<file path="src/rtl/uart_rx_fifo_if.sv">
// Byte stream handshake between the UART receiver FIFO and its consumer.
interface uart_rx_fifo_if;
    logic [7:0] rx_data;
    logic       rx_valid;
    logic       rx_ready;

    // Receiver side: presents the FIFO head and accepts pops.
    modport master (
        output rx_data,
        output rx_valid,
        input  rx_ready
    );

    // Consumer side.
    modport slave (
        input  rx_data,
        input  rx_valid,
        output rx_ready
    );
endinterface

</file>
<file path="src/rtl/uart_rx_fifo.sv">
// 8N1 UART receiver feeding a first-word-fall-through byte FIFO.
// Framing errors and overruns are reported as registered one-cycle pulses.
module uart_rx_fifo #(
    parameter int unsigned CLOCK_FREQUENCY = 12000000,
    parameter int unsigned UART_BAUD_RATE  = 9600,
    parameter int unsigned FIFO_DEPTH      = 4
) (
    input  logic                                clock,
    input  logic                                reset_n,
    input  logic                                uart_rx,
    uart_rx_fifo_if.master                      rx_if,
    output logic                                rx_busy,
    output logic                                frame_error,
    output logic                                overrun,
    output logic [$clog2(FIFO_DEPTH+1)-1:0]     fifo_count
);

    localparam int unsigned DIV    = CLOCK_FREQUENCY / UART_BAUD_RATE;
    localparam int unsigned BAUD_W = $clog2(DIV);
    localparam int unsigned PTR_W  = $clog2(FIFO_DEPTH);
    localparam int unsigned CNT_W  = $clog2(FIFO_DEPTH + 1);

    localparam logic [BAUD_W-1:0] HALF_LAST = BAUD_W'(DIV / 2 - 1);
    localparam logic [BAUD_W-1:0] FULL_LAST = BAUD_W'(DIV - 1);

    typedef enum logic [2:0] {StIdle, StStart, StData, StStop, StWaitIdle} state_e;

    state_e              state_q, state_d;
    logic [1:0]          sync_q;
    logic                rxs;
    logic [BAUD_W-1:0]   cnt_q, cnt_d;
    logic [2:0]          bit_idx_q, bit_idx_d;
    logic [7:0]          shift_q, shift_d;

    logic                push_req, ferr_event;
    logic                pop, push, full, drop;

    logic [7:0]          mem_q [FIFO_DEPTH];
    logic [PTR_W-1:0]    wptr_q, rptr_q;
    logic [CNT_W-1:0]    count_q, count_d;
    logic                frame_error_q, overrun_q;

    function automatic logic [PTR_W-1:0] ptr_inc(input logic [PTR_W-1:0] p);
        return (p == PTR_W'(FIFO_DEPTH - 1)) ? '0 : p + PTR_W'(1);
    endfunction

    assign rxs = sync_q[1];

    // Two-flop synchronizer for the asynchronous serial line, idles high.
    always_ff @(posedge clock or negedge reset_n) begin
        if (!reset_n) begin
            sync_q <= 2'b11;
        end else begin
            sync_q <= {sync_q[0], uart_rx};
        end
    end

    // FSM state and receive datapath registers.
    always_ff @(posedge clock or negedge reset_n) begin
        if (!reset_n) begin
            state_q   <= StIdle;
            cnt_q     <= '0;
            bit_idx_q <= '0;
            shift_q   <= '0;
        end else begin
            state_q   <= state_d;
            cnt_q     <= cnt_d;
            bit_idx_q <= bit_idx_d;
            shift_q   <= shift_d;
        end
    end

    // Next-state logic: mid-bit sampling driven by the baud counter.
    always_comb begin
        state_d   = state_q;
        cnt_d     = cnt_q + BAUD_W'(1);
        bit_idx_d = bit_idx_q;
        shift_d   = shift_q;
        unique case (state_q)
            StIdle: begin
                cnt_d = '0;
                if (!rxs) state_d = StStart;
            end
            StStart: begin
                if (cnt_q == HALF_LAST) begin
                    cnt_d = '0;
                    if (!rxs) begin
                        state_d   = StData;
                        bit_idx_d = '0;
                    end else begin
                        // Line went back high before mid-start: a glitch.
                        state_d = StIdle;
                    end
                end
            end
            StData: begin
                if (cnt_q == FULL_LAST) begin
                    cnt_d            = '0;
                    shift_d[bit_idx_q] = rxs;
                    if (bit_idx_q == 3'd7) state_d = StStop;
                    else                   bit_idx_d = bit_idx_q + 3'd1;
                end
            end
            StStop: begin
                if (cnt_q == FULL_LAST) begin
                    cnt_d   = '0;
                    state_d = rxs ? StIdle : StWaitIdle;
                end
            end
            StWaitIdle: begin
                cnt_d = '0;
                if (rxs) state_d = StIdle;
            end
            default: begin
                cnt_d   = '0;
                state_d = StIdle;
            end
        endcase
    end

    // FSM outputs: busy flag and stop-bit sample strobes.
    always_comb begin
        rx_busy    = (state_q != StIdle);
        push_req   = (state_q == StStop) && (cnt_q == FULL_LAST) && rxs;
        ferr_event = (state_q == StStop) && (cnt_q == FULL_LAST) && !rxs;
    end

    // FIFO control: a pop in the same cycle frees room for a push into a full FIFO.
    always_comb begin
        pop   = rx_if.rx_valid && rx_if.rx_ready;
        full  = (count_q == CNT_W'(FIFO_DEPTH));
        push  = push_req && (!full || pop);
        drop  = push_req && full && !pop;
        count_d = count_q;
        if (push && !pop)      count_d = count_q + CNT_W'(1);
        else if (pop && !push) count_d = count_q - CNT_W'(1);
    end

    // FIFO storage, pointers and registered event pulses.
    always_ff @(posedge clock or negedge reset_n) begin
        if (!reset_n) begin
            for (int i = 0; i < FIFO_DEPTH; i++) mem_q[i] <= '0;
            wptr_q        <= '0;
            rptr_q        <= '0;
            count_q       <= '0;
            frame_error_q <= 1'b0;
            overrun_q     <= 1'b0;
        end else begin
            if (push) begin
                mem_q[wptr_q] <= shift_q;
                wptr_q        <= ptr_inc(wptr_q);
            end
            if (pop) rptr_q <= ptr_inc(rptr_q);
            count_q       <= count_d;
            frame_error_q <= ferr_event;
            overrun_q     <= drop;
        end
    end

    assign rx_if.rx_data  = mem_q[rptr_q];
    assign rx_if.rx_valid = (count_q != '0);
    assign fifo_count     = count_q;
    assign frame_error    = frame_error_q;
    assign overrun        = overrun_q;

endmodule
</file>
<file path="src/flat_wrapper.sv">
// flat-port wrapper written by rule: the top's interface ports become plain ports
module uart_rx_fifo_flat 
#(
    parameter int unsigned CLOCK_FREQUENCY = 12000000,
    parameter int unsigned UART_BAUD_RATE  = 9600,
    parameter int unsigned FIFO_DEPTH      = 4
)
  (clock, reset_n, uart_rx, rx_busy, frame_error, overrun, fifo_count, rx_if_rx_data, rx_if_rx_valid, rx_if_rx_ready);
  uart_rx_fifo_if rx_if_i ();
  input  logic clock;
  input  logic reset_n;
  input  logic uart_rx;
  output logic rx_busy;
  output logic frame_error;
  output logic overrun;
  output logic [$clog2(FIFO_DEPTH+1)-1:0] fifo_count;
  output wire logic [$bits(rx_if_i.rx_data)-1:0] rx_if_rx_data;
  output wire logic [$bits(rx_if_i.rx_valid)-1:0] rx_if_rx_valid;
  input wire logic [$bits(rx_if_i.rx_ready)-1:0] rx_if_rx_ready;
  assign rx_if_rx_data = rx_if_i.rx_data;
  assign rx_if_rx_valid = rx_if_i.rx_valid;
  assign rx_if_i.rx_ready = rx_if_rx_ready;
  uart_rx_fifo #(.CLOCK_FREQUENCY(CLOCK_FREQUENCY), .UART_BAUD_RATE(UART_BAUD_RATE), .FIFO_DEPTH(FIFO_DEPTH)) u_core (.clock(clock), .reset_n(reset_n), .uart_rx(uart_rx), .rx_if(rx_if_i), .rx_busy(rx_busy), .frame_error(frame_error), .overrun(overrun), .fifo_count(fifo_count));
endmodule
</file>
<file path="config.mk">
export PLATFORM = asap7
export DESIGN_NAME = uart_rx_fifo_flat
export DESIGN_NICKNAME = d
export VERILOG_FILES = /design/src/rtl/uart_rx_fifo_if.sv /design/src/rtl/uart_rx_fifo.sv /design/src/flat_wrapper.sv
export SDC_FILE = /design/constraint.sdc
export NUM_CORES = 1
export LEC_CHECK = 0
export ABC_AREA = 1
export BUFFER_PORTS_ARGS = -buffer_cell BUFx2_ASAP7_75t_R
export CORE_MARGIN = 1.2
export CORE_UTILIZATION = 52
export CORNER = BC
export CTS_CLUSTER_SIZE = 8
export DETAILED_ROUTE_END_ITERATION = 6
export PLACE_DENSITY = 0.71
export SYNTH_ARGS = -nofsm -noshare
export SYNTH_HDL_FRONTEND = slang
export SYNTH_SLANG_ARGS = --single-unit
</file>
<file path="constraint.sdc">
# times in ps, capacitances in fF
create_clock -name clock -period 455 [get_ports clock]
set_input_delay 22.75 -clock clock [delete_from_list [all_inputs] [get_ports clock]]
set_output_delay 22.75 -clock clock [all_outputs]
set_load 10 [all_outputs]
</file>
[Word level (Yosys, flattened, before mapping)]
Index checks and enable logic that the tools add are counted.
Cells by class
  bitwise operators: 2
  $lt $le $gt $ge: 5
  div/mod/pow operators: 0
  reductions and logical operators: 25
  add/subtract/negate cells: 6
  eq/ne operators: 18
  muxes and demuxes: 30
  multipliers: 0
  shift operators: 0
Operators with widths (count)
  $mux 3: 13
  $bwmux 32: 1
  $mux 8: 3
  $mux 11: 2
  $pmux 11 s2: 1
  $bmux 8 s2: 1
  $demux 8 s2: 1
  $pmux 3 s5: 1
  $add 11x1->11 const B: 1
  $eq 11x10->1 const B: 1
  $eq 11x11->1 const B: 1
  $logic_and 1x1->1: 11
  $ne 2x1->1 const B: 5
  $eq 3x3->1 const B: 3
  $bwmux 8: 1
  $add 3x1->3 const B: 2
  $eq 3x2->1 const B: 2
  $ge 3x3->1 const B: 2
  $mux 2: 3
  $ne 2x2->1 const B: 3
  $not 2->3: 2
  $pmux 3 s2: 1
  $reduce_and 6->1: 1
  $reduce_bool 3->1: 2
  other kinds (16): 22
Word-level totals
  ROM bits: 0
  RAM bits: 0
  flip-flop bits (word level): 68
  input bits: 4
  latch bits: 0
  memories: 0

[Depth between registers and ports, before layout]
Gate-level depths: netlist of run 1.
  depth in word-level cells: 8
  depth in mapped cells: 10
  mapped depth without buffers: 9

[Least setup slack after synthesis of run 1]
OpenSTA, ideal clock, no wires.
  path type: register to register
  from: reg u_core.count_q[1], in the netlist u_core.fifo_count[1]
  to: reg u_core.count_q[0], in the netlist u_core.fifo_count[0]
  arrival time: 204.8 ps
  path slack: 235.5 ps
  path buffers: 0
  cell stages (with the launch flop): 7
  cell sequence: DFFASRHQNx1 -> AND2x2 -> NAND2x1 -> NAND2x1 -> NAND3x1 -> OAI21x1 -> XOR2x2
On the way
  word-level cells in the longest chain between the ends: 7
  elaborated cells on any way between the ends: 12
RTL lines
  from (decl): line uart_rx_fifo.sv:40  | logic [CNT_W-1:0] count_q, count_d;
  from (signal assigned): line uart_rx_fifo.sv:154  | count_q <= count_d;
  $reduce_bool 3->1 (*): line uart_rx_fifo.sv:161  | assign rx_if.rx_valid = (count_q != '0);
  net rx_if_rx_valid: line flat_wrapper.sv:18  | output wire logic [$bits(rx_if_i.rx_valid)-1:0] rx_if_rx_valid;
  $logic_and 1x1->1 (*): line uart_rx_fifo.sv:130  | pop = rx_if.rx_valid && rx_if.rx_ready;
  $logic_or 1x1->1: line uart_rx_fifo.sv:132  | push = push_req && (!full || pop);
  $logic_and 1x1->1: line uart_rx_fifo.sv:132
  $logic_not 1->1: line uart_rx_fifo.sv:136  | else if (pop && !push) count_d = count_q - CNT_W'(1);
  $logic_and 1x1->1: line uart_rx_fifo.sv:136
  $reduce_bool 2->1 (no source line)
The timed path passes the listed nets; every way through them passes the cells marked *.
A chain may end at the register's enable or synchronous reset.

[Final worst setup path of run 1]
  from: reg u_core.rptr_q[0]
  to: out rx_if_rx_data[5]
On the way
  word-level cells in the longest chain between the ends: 4
RTL lines
  from (decl): line uart_rx_fifo.sv:39  | logic [PTR_W-1:0] wptr_q, rptr_q;
  from (signal assigned): line uart_rx_fifo.sv:153  | if (pop) rptr_q <= ptr_inc(rptr_q);
  $not 2->3 (not written as such): line uart_rx_fifo.sv:160  | assign rx_if.rx_data = mem_q[rptr_q];
  $bmux 8 s2: line uart_rx_fifo.sv:160
  $mux 8 (not written as such) (2 in series): line uart_rx_fifo.sv:160
  to (decl): line flat_wrapper.sv:17  | output wire logic [$bits(rx_if_i.rx_data)-1:0] rx_if_rx_data;
Every way passes these cells. The select of a mux whose other input is x is not followed.

==> impl_metrics.json, run 1 <==
{
  "synth_warnings": 1,
  "cts_max_level": 3,
  "critPathArrivalTime_ps": 279,
  "max-vdd-ir-drop_mv": 5.31,
  "overflow": 0,
  "crit_slowest_cell": "DFFASRHQNx1",
  "gp_congestion": 0.549,
  "netlist_area_um2": 57.0,
  "port_buffers": 18,
  "drt_drc_violations_left": 0,
  "cts_sinks": 68,
  "r2r-start": "u_core.sync_q[1]",
  "fmax_mhz": 3310,
  "wirelength_um": 929,
  "vias": 3608,
  "clkLatencyLatePin_ps": 47,
  "drt_first_pass_iters": 3,
  "ys_ff_latch": 68,
  "hp-start": "rx_if_rx_ready",
  "crit_chain": "INVx1 -> AO21x1 -> AO21x1 -> NAND2x1 -> BUFx2",
  "slew_headroom_pct": 24.2,
  "die_y_um": 12.9,
  "multi_input_area_um2": 27.2,
  "r2r_setup_slack_ps": 189,
  "cts_root_buffer": "BUFx2",
  "dieArea_um2": 166,
  "slew_viol_final": 0,
  "clkSlewWorstSetupHoldPaths_ps": 26,
  "drive_gt1_share_pct": 17.8,
  "vias_per_cell": 6.51,
  "cts_resized": 0,
  "status": "finished clean",
  "seq_area_um2": 25.8,
  "fp.coreArea_um2": 107,
  "min_to": "u_core.fifo_count[1]",
  "dieWidth_um": 12.9,
  "path_class": "register to output port",
  "grt_pass1_vias": 3397,
  "place_area_um2": 61.5,
  "areaGrowthSynthToFinish_pct": 11.4,
  "ant_nets": 0,
  "r2r_cells": 6,
  "critPathMaxFanout": 19,
  "clk_path_buf_depth": 2,
  "cts_tree": "built",
  "fin_nets": 477,
  "syn_avg_cell_area_um2": 0.145,
  "wire_per_inst_um": 1.68,
  "tns_ps": 0,
  "row_count": 38,
  "synth_cells": 393,
  "max_stage_delay_ps": 87,
  "holdWs_ps": 3.25,
  "power_mw": 0.605,
  "yosysSeqAreaShare_pct": 45.2,
  "power_density_nw_per_um2": 9520,
  "end_kind": "output port",
  "critPathRequiredTime_ps": 432,
  "rr_endpoint": "u_core.mem_q[8]",
  "min_period_over_period_pct": 66.4,
  "critPathLaunchType": "register",
  "hp-class": "primary input to register",
  "initial_core_util_pct": 53.3,
  "fin_area_um2": 63.5,
  "drt_iter0_drc": 55,
  "filler_cell_count": 598,
  "synthDominantCellAreaShare_pct": 45.2,
  "grt_start_max_net_pins": 69,
  "dp_hpwl_um": 682,
  "synthDistinctLibCells": 30,
  "grt_pass1_wl_um": 1590,
  "holdPathStages": 5,
  "grt.total_usage_pct": 7.28,
  "maxCapViolCount": 0,
  "boundaryPins": 19,
  "n_antenna_cell": 0,
  "synth_area_leaders": "DFFASRHQNx1 (45%), OAI21x1 (12%), AO21x1 (12%)",
  "rsz0062_at_grt": "false",
  "tightest_slew_ps": 243,
  "finalSetupViolations": 0,
  "synth_top_cell_by_area": "DFFASRHQNx1",
  "cts_buffers": 9,
  "finalCriticalPeriod_ps": 302,
  "hold_viol": 0,
  "cp_common_cell": "AO21x1",
  "finalClockSkew_ps": 4.25,
  "power.leakage_nw": 32.9
}
[how the worst max path moves through the flow]
stage,start,end,slack (ps)
after CTS,u_core.rptr_q[0],rx_if_rx_data[5],152
final,u_core.rptr_q[0],rx_if_rx_data[5],153
after floorplan,u_core.fifo_count[1],u_core.fifo_count[0],235
after global routing,u_core.rptr_q[0],rx_if_rx_data[7],140
after global placement,u_core.sync_q[1],u_core.mem_q[8],205
after detailed placement,u_core.sync_q[1],u_core.mem_q[0],205
[where the power goes]
part / switching, mW / internal, mW / leakage, nW
clock network: 0.0868 / 0.0763 / 1.32
logic: 0.151 / 0.0874 / 23.6
registers: 0.0213 / 0.182 / 8.02
[routing by layer]
layer | GRT usage (%) | vias up | wire length, µm
M2 | 16.4 | 2050 | 365
M3 | 15.1 | 143 | 483
M1 | - | 1386 | -
M7 | 0 | - | 0
M6 | 0 | 0 | 0
M4 | 1.97 | 29 | 60
M5 | 2.11 | 0 | 19
[state kept, by name, indices dropped and copies added (netlist names)]
name	cells
u_core.shift_q	8
u_core.bit_idx_q	3
u_core.frame_error	1
u_core.cnt_q	11
u_core.mem_q	32
u_core.state_q	3
u_core.fifo_count	3
u_core.sync_q	2
u_core.rptr_q	2
u_core.wptr_q	2
u_core.overrun	1
[per-stage QoR]
stage	worst slack, ps	cells	util [%]
6_report	153	554	59.4
4_1_cts	152	554	59.4
3_5_place_dp	205	534	57.5
5_1_grt	140	554	59.4
3_3_place_gp	205	534	57.5
2_1_floorplan	235	460	-
[repair_timing]
item                                    CTS  global route
endpoints found under the setup margin    0             0
setup buffers                             0             0
hold endpoints to repair                  2             0
hold buffers                              4             0
[final cells by class]
cell class	instances	area share [%]
clock buffer	12	2.14
inverter	42	3.15
clock inverter	4	0.528
multi-input combinational	262	42.9
timing repair buffer	22	2.53
tap	76	3.49
sequential	68	40.6
tie	68	4.68
[cells in the final DEF (no fill, tap or decap), types with 3 or more instances in the layout]
cell          n
BUFx2        31
TIEHIx1      68
NOR2x2        5
AND2x2       15
NOR3x1        4
AO21x1       75
INVx2         6
NAND3x1       7
AND3x1       17
DFFASRHQNx1  68
NAND2x2       7
NOR2x1       12
INVx1        34
NAND2x1      44
BUFx12        3
INVx4         4
OAI21x1      58
XOR2x2        6
[kinds of logic after synthesis]
kind of cell | share of synthesized area, %
buffers and inverters | 6.91
flip-flops | 45.2
AND/OR/NAND/NOR | 21.9
XOR/XNOR | 1.69
AO/OA/AOI/OAI | 24.2
other | 0.0767
[cells in the mapped netlist]
cell	number
OR4x2	1
NAND3x2	1
OAI21x1	58
DFFASRHQNx1	68
AND3x1	17
AOI21x1	2
NAND2x2	7
AND3x4	1
BUFx6f	1
OA21x2	1
BUFx12f	2
OR3x1	2
INVx4	1
AND2x2	15
NOR2x1	12
NOR3x2	1
INVx1	34
NOR3x1	4
XOR2x2	6
NAND3x1	7
INVx3	1
AO21x1	75
BUFx3	2
BUFx2	15
INVx2	6
OR4x1	2
NOR2x2	5
NAND2x1	44
TIEHIx1	1
OA211x2	1
[critical path: cells and delay by family (launching register included)]
family / cells / cell delay (ps)
and+or+nand+nor: 1 / 8
buffers and inverters: 2 / 86
DFF: 1 / 87
AOI/OAI and AO/OA: 2 / 47
No activity file was read; power rests on OpenSTA's default activity.
==> run 2, diff against run 1 <==
==> constraint.sdc (replaced) <==
# times in ps, capacitances in fF
create_clock -name clock -period 280 [get_ports clock]
set_input_delay 14 -clock clock [delete_from_list [all_inputs] [get_ports clock]]
set_output_delay 14 -clock clock [all_outputs]
set_load 10 [all_outputs]
==> run 2 against run 1 <==
Sequential power up 53%; critical path depth up 1; cell count up 1.8%; non-clock buffer count up 10; critical path type unchanged; critical endpoint is now rx_if_rx_data[7]; largest power group unchanged.
==> impl_metrics.json, run 2 (same netlist as run 1, synthesis figures left out) <==
{
  "boundaryPins": 19,
  "largest_reg_flops": 32,
  "r2r-start": "u_core.state_q[2]",
  "max_stage_delay_ps": 42,
  "rr_endpoint": "u_core.mem_q[27]",
  "slew_viol_final": 0,
  "cts_tree": "built",
  "finalCriticalPeriod_ps": 257,
  "power_density_nw_per_um2": 15100,
  "final_common_cell": "AO21x1",
  "drive_gt1_share_pct": 19.5,
  "min_period_over_period_pct": 91.6,
  "finalSetupViolations": 0,
  "overflow": 0,
  "die_y_um": 12.9,
  "cts_max_level": 3,
  "crit_family": "buffers and inverters",
  "critPathArrivalTime_ps": 243,
  "wirelength_um": 972,
  "vias_per_cell": 6.46,
  "filler_cell_count": 587,
  "grt_pass1_wl_um": 1670,
  "setup_ws_ps": 23.5,
  "grt_start_max_net_pins": 45,
  "n_antenna_cell": 0,
  "clk_path_buf_depth": 2,
  "finalClockSkew_ps": 3.97,
  "cp_common_cell": "AO21x1",
  "min_to": "u_core.overrun",
  "power.leakage_nw": 33.3,
  "drt_drc_violations_left": 0,
  "cts_root_buffer": "BUFx2",
  "tightest_slew_ps": 87.4,
  "gp_congestion": 0.551,
  "grt.total_usage_pct": 7.66,
  "maxCapViolCount": 0,
  "status": "finished clean",
  "hold_buffers": 11,
  "holdPathStages": 4,
  "r2r_cells": 7,
  "hold_viol": 0,
  "dieWidth_um": 12.9,
  "crit_slowest_cell": "DFFASRHQNx1",
  "utilization_pct": 60.0,
  "dieArea_um2": 166,
  "cts_setup_buffers": 0,
  "wire_per_inst_um": 1.72,
  "fp.coreArea_um2": 107,
  "critPathMaxFanout": 19,
  "grt_pass1_vias": 3479,
  "critPathRequiredTime_ps": 266,
  "areaGrowthSynthToFinish_pct": 12.6,
  "crit_chain": "BUFx3 -> INVx1 -> AO21x1 -> AO21x1 -> NAND2x1 -> BUFx2",
  "pre_cts_slack_ps": 62.2,
  "drt_iter0_drc": 77,
  "hp-class": "primary input to register",
  "initial_core_util_pct": 53.3,
  "r2r_setup_slack_ps": 52,
  "clkLatencyLatePin_ps": 46,
  "clkSlewWorstSetupHoldPaths_ps": 26,
  "top_register": "u_core.mem_q",
  "vias": 3642,
  "path_class": "register to output port",
  "ant_nets": 0,
  "largestRegisters": "u_core.mem_q (32), u_core.cnt_q (11), u_core.shift_q (8)",
  "multi_input_area_um2": 27.2,
  "holdWs_ps": 7.12,
  "port_buffers": 18,
  "row_count": 38,
  "rsz0062_at_grt": "false",
  "fmax_mhz": 3900,
  "slew_headroom_pct": 72.7,
  "final_cell_mix": "AO21x1 (75), DFFASRHQNx1 (68), TIEHIx1 (68)",
  "fin_nets": 487,
  "end_kind": "output port",
  "hp-start": "rx_if_rx_ready",
  "power_mw": 0.969,
  "drt_first_pass_iters": 5,
  "max-vdd-ir-drop_mv": 7.19,
  "cts_resized": 0,
  "seq_area_um2": 25.8,
  "cts_buffers": 9,
  "tns_ps": 0,
  "critPathLaunchType": "register",
  "dp_hpwl_um": 701,
  "cts_sinks": 68,
  "critical_path_buf_inv_count": 3
}
[run 2: cell count changes in the layout (fill, tap and decap cells not counted), sizes merged]
cell and delta:
BUF +11, INV -1
[run 2: final cells by class]
type	instances	share of cell area, %
multi-input combinational	262	42.4
sequential	68	40.2
tie	68	4.64
timing repair buffer	32	3.79
tap	76	3.45
inverter	42	3.11
clock buffer	13	2.04
clock inverter	3	0.341
[run 2: worst max path at each step]
| stage | startpoint | endpoint | cells after the start |
|---|---|---|---|
| final | u_core.rptr_q[0] | rx_if_rx_data[7] | 6 |
| after global placement | u_core.state_q[2] | u_core.mem_q[8] | 7 |
| after CTS | u_core.rptr_q[0] | rx_if_rx_data[2] | 6 |
| after global routing | u_core.rptr_q[0] | rx_if_rx_data[7] | 6 |
| after detailed placement | u_core.state_q[2] | u_core.mem_q[13] | 7 |
| after floorplan | u_core.fifo_count[1] | u_core.fifo_count[0] | 6 |
[run 2: power breakdown]
| part | switching, mW | internal (mW) |
|---|---|---|
| Clock | 0.132 | 0.109 |
| Sequential | 0.0182 | 0.295 |
| Combinational | 0.267 | 0.148 |
[run 2: layer usage]
metal,up-vias,part of all wire [%],track usage [%],routed length (µm)
M1,1406,-,-,-
M2,2069,39,17.5,378
M3,143,53,15.7,514
M4,24,5.9,1.59,57
M5,0,2.4,2.60,23
M6,0,0,0,0
M7,-,0,0,0
[run 2: worst register-to-register path: cells and delay by family (launching register included)]
| family | cells | stage delay, ps |
|---|---|---|
| AOI/OAI and AO/OA | 1 | 15 |
| buffers and inverters | 2 | 25 |
| DFF | 1 | 61 |
| and+or+nand+nor | 4 | 114 |
[run 2: per-stage QoR]
step / area (µm²) / cells
after detailed placement: 61.8 / 537
final: 64.2 / 564
after global routing: 64.2 / 564
after CTS: 64.2 / 564
after floorplan: 59.9 / 460
after global placement: 61.8 / 537
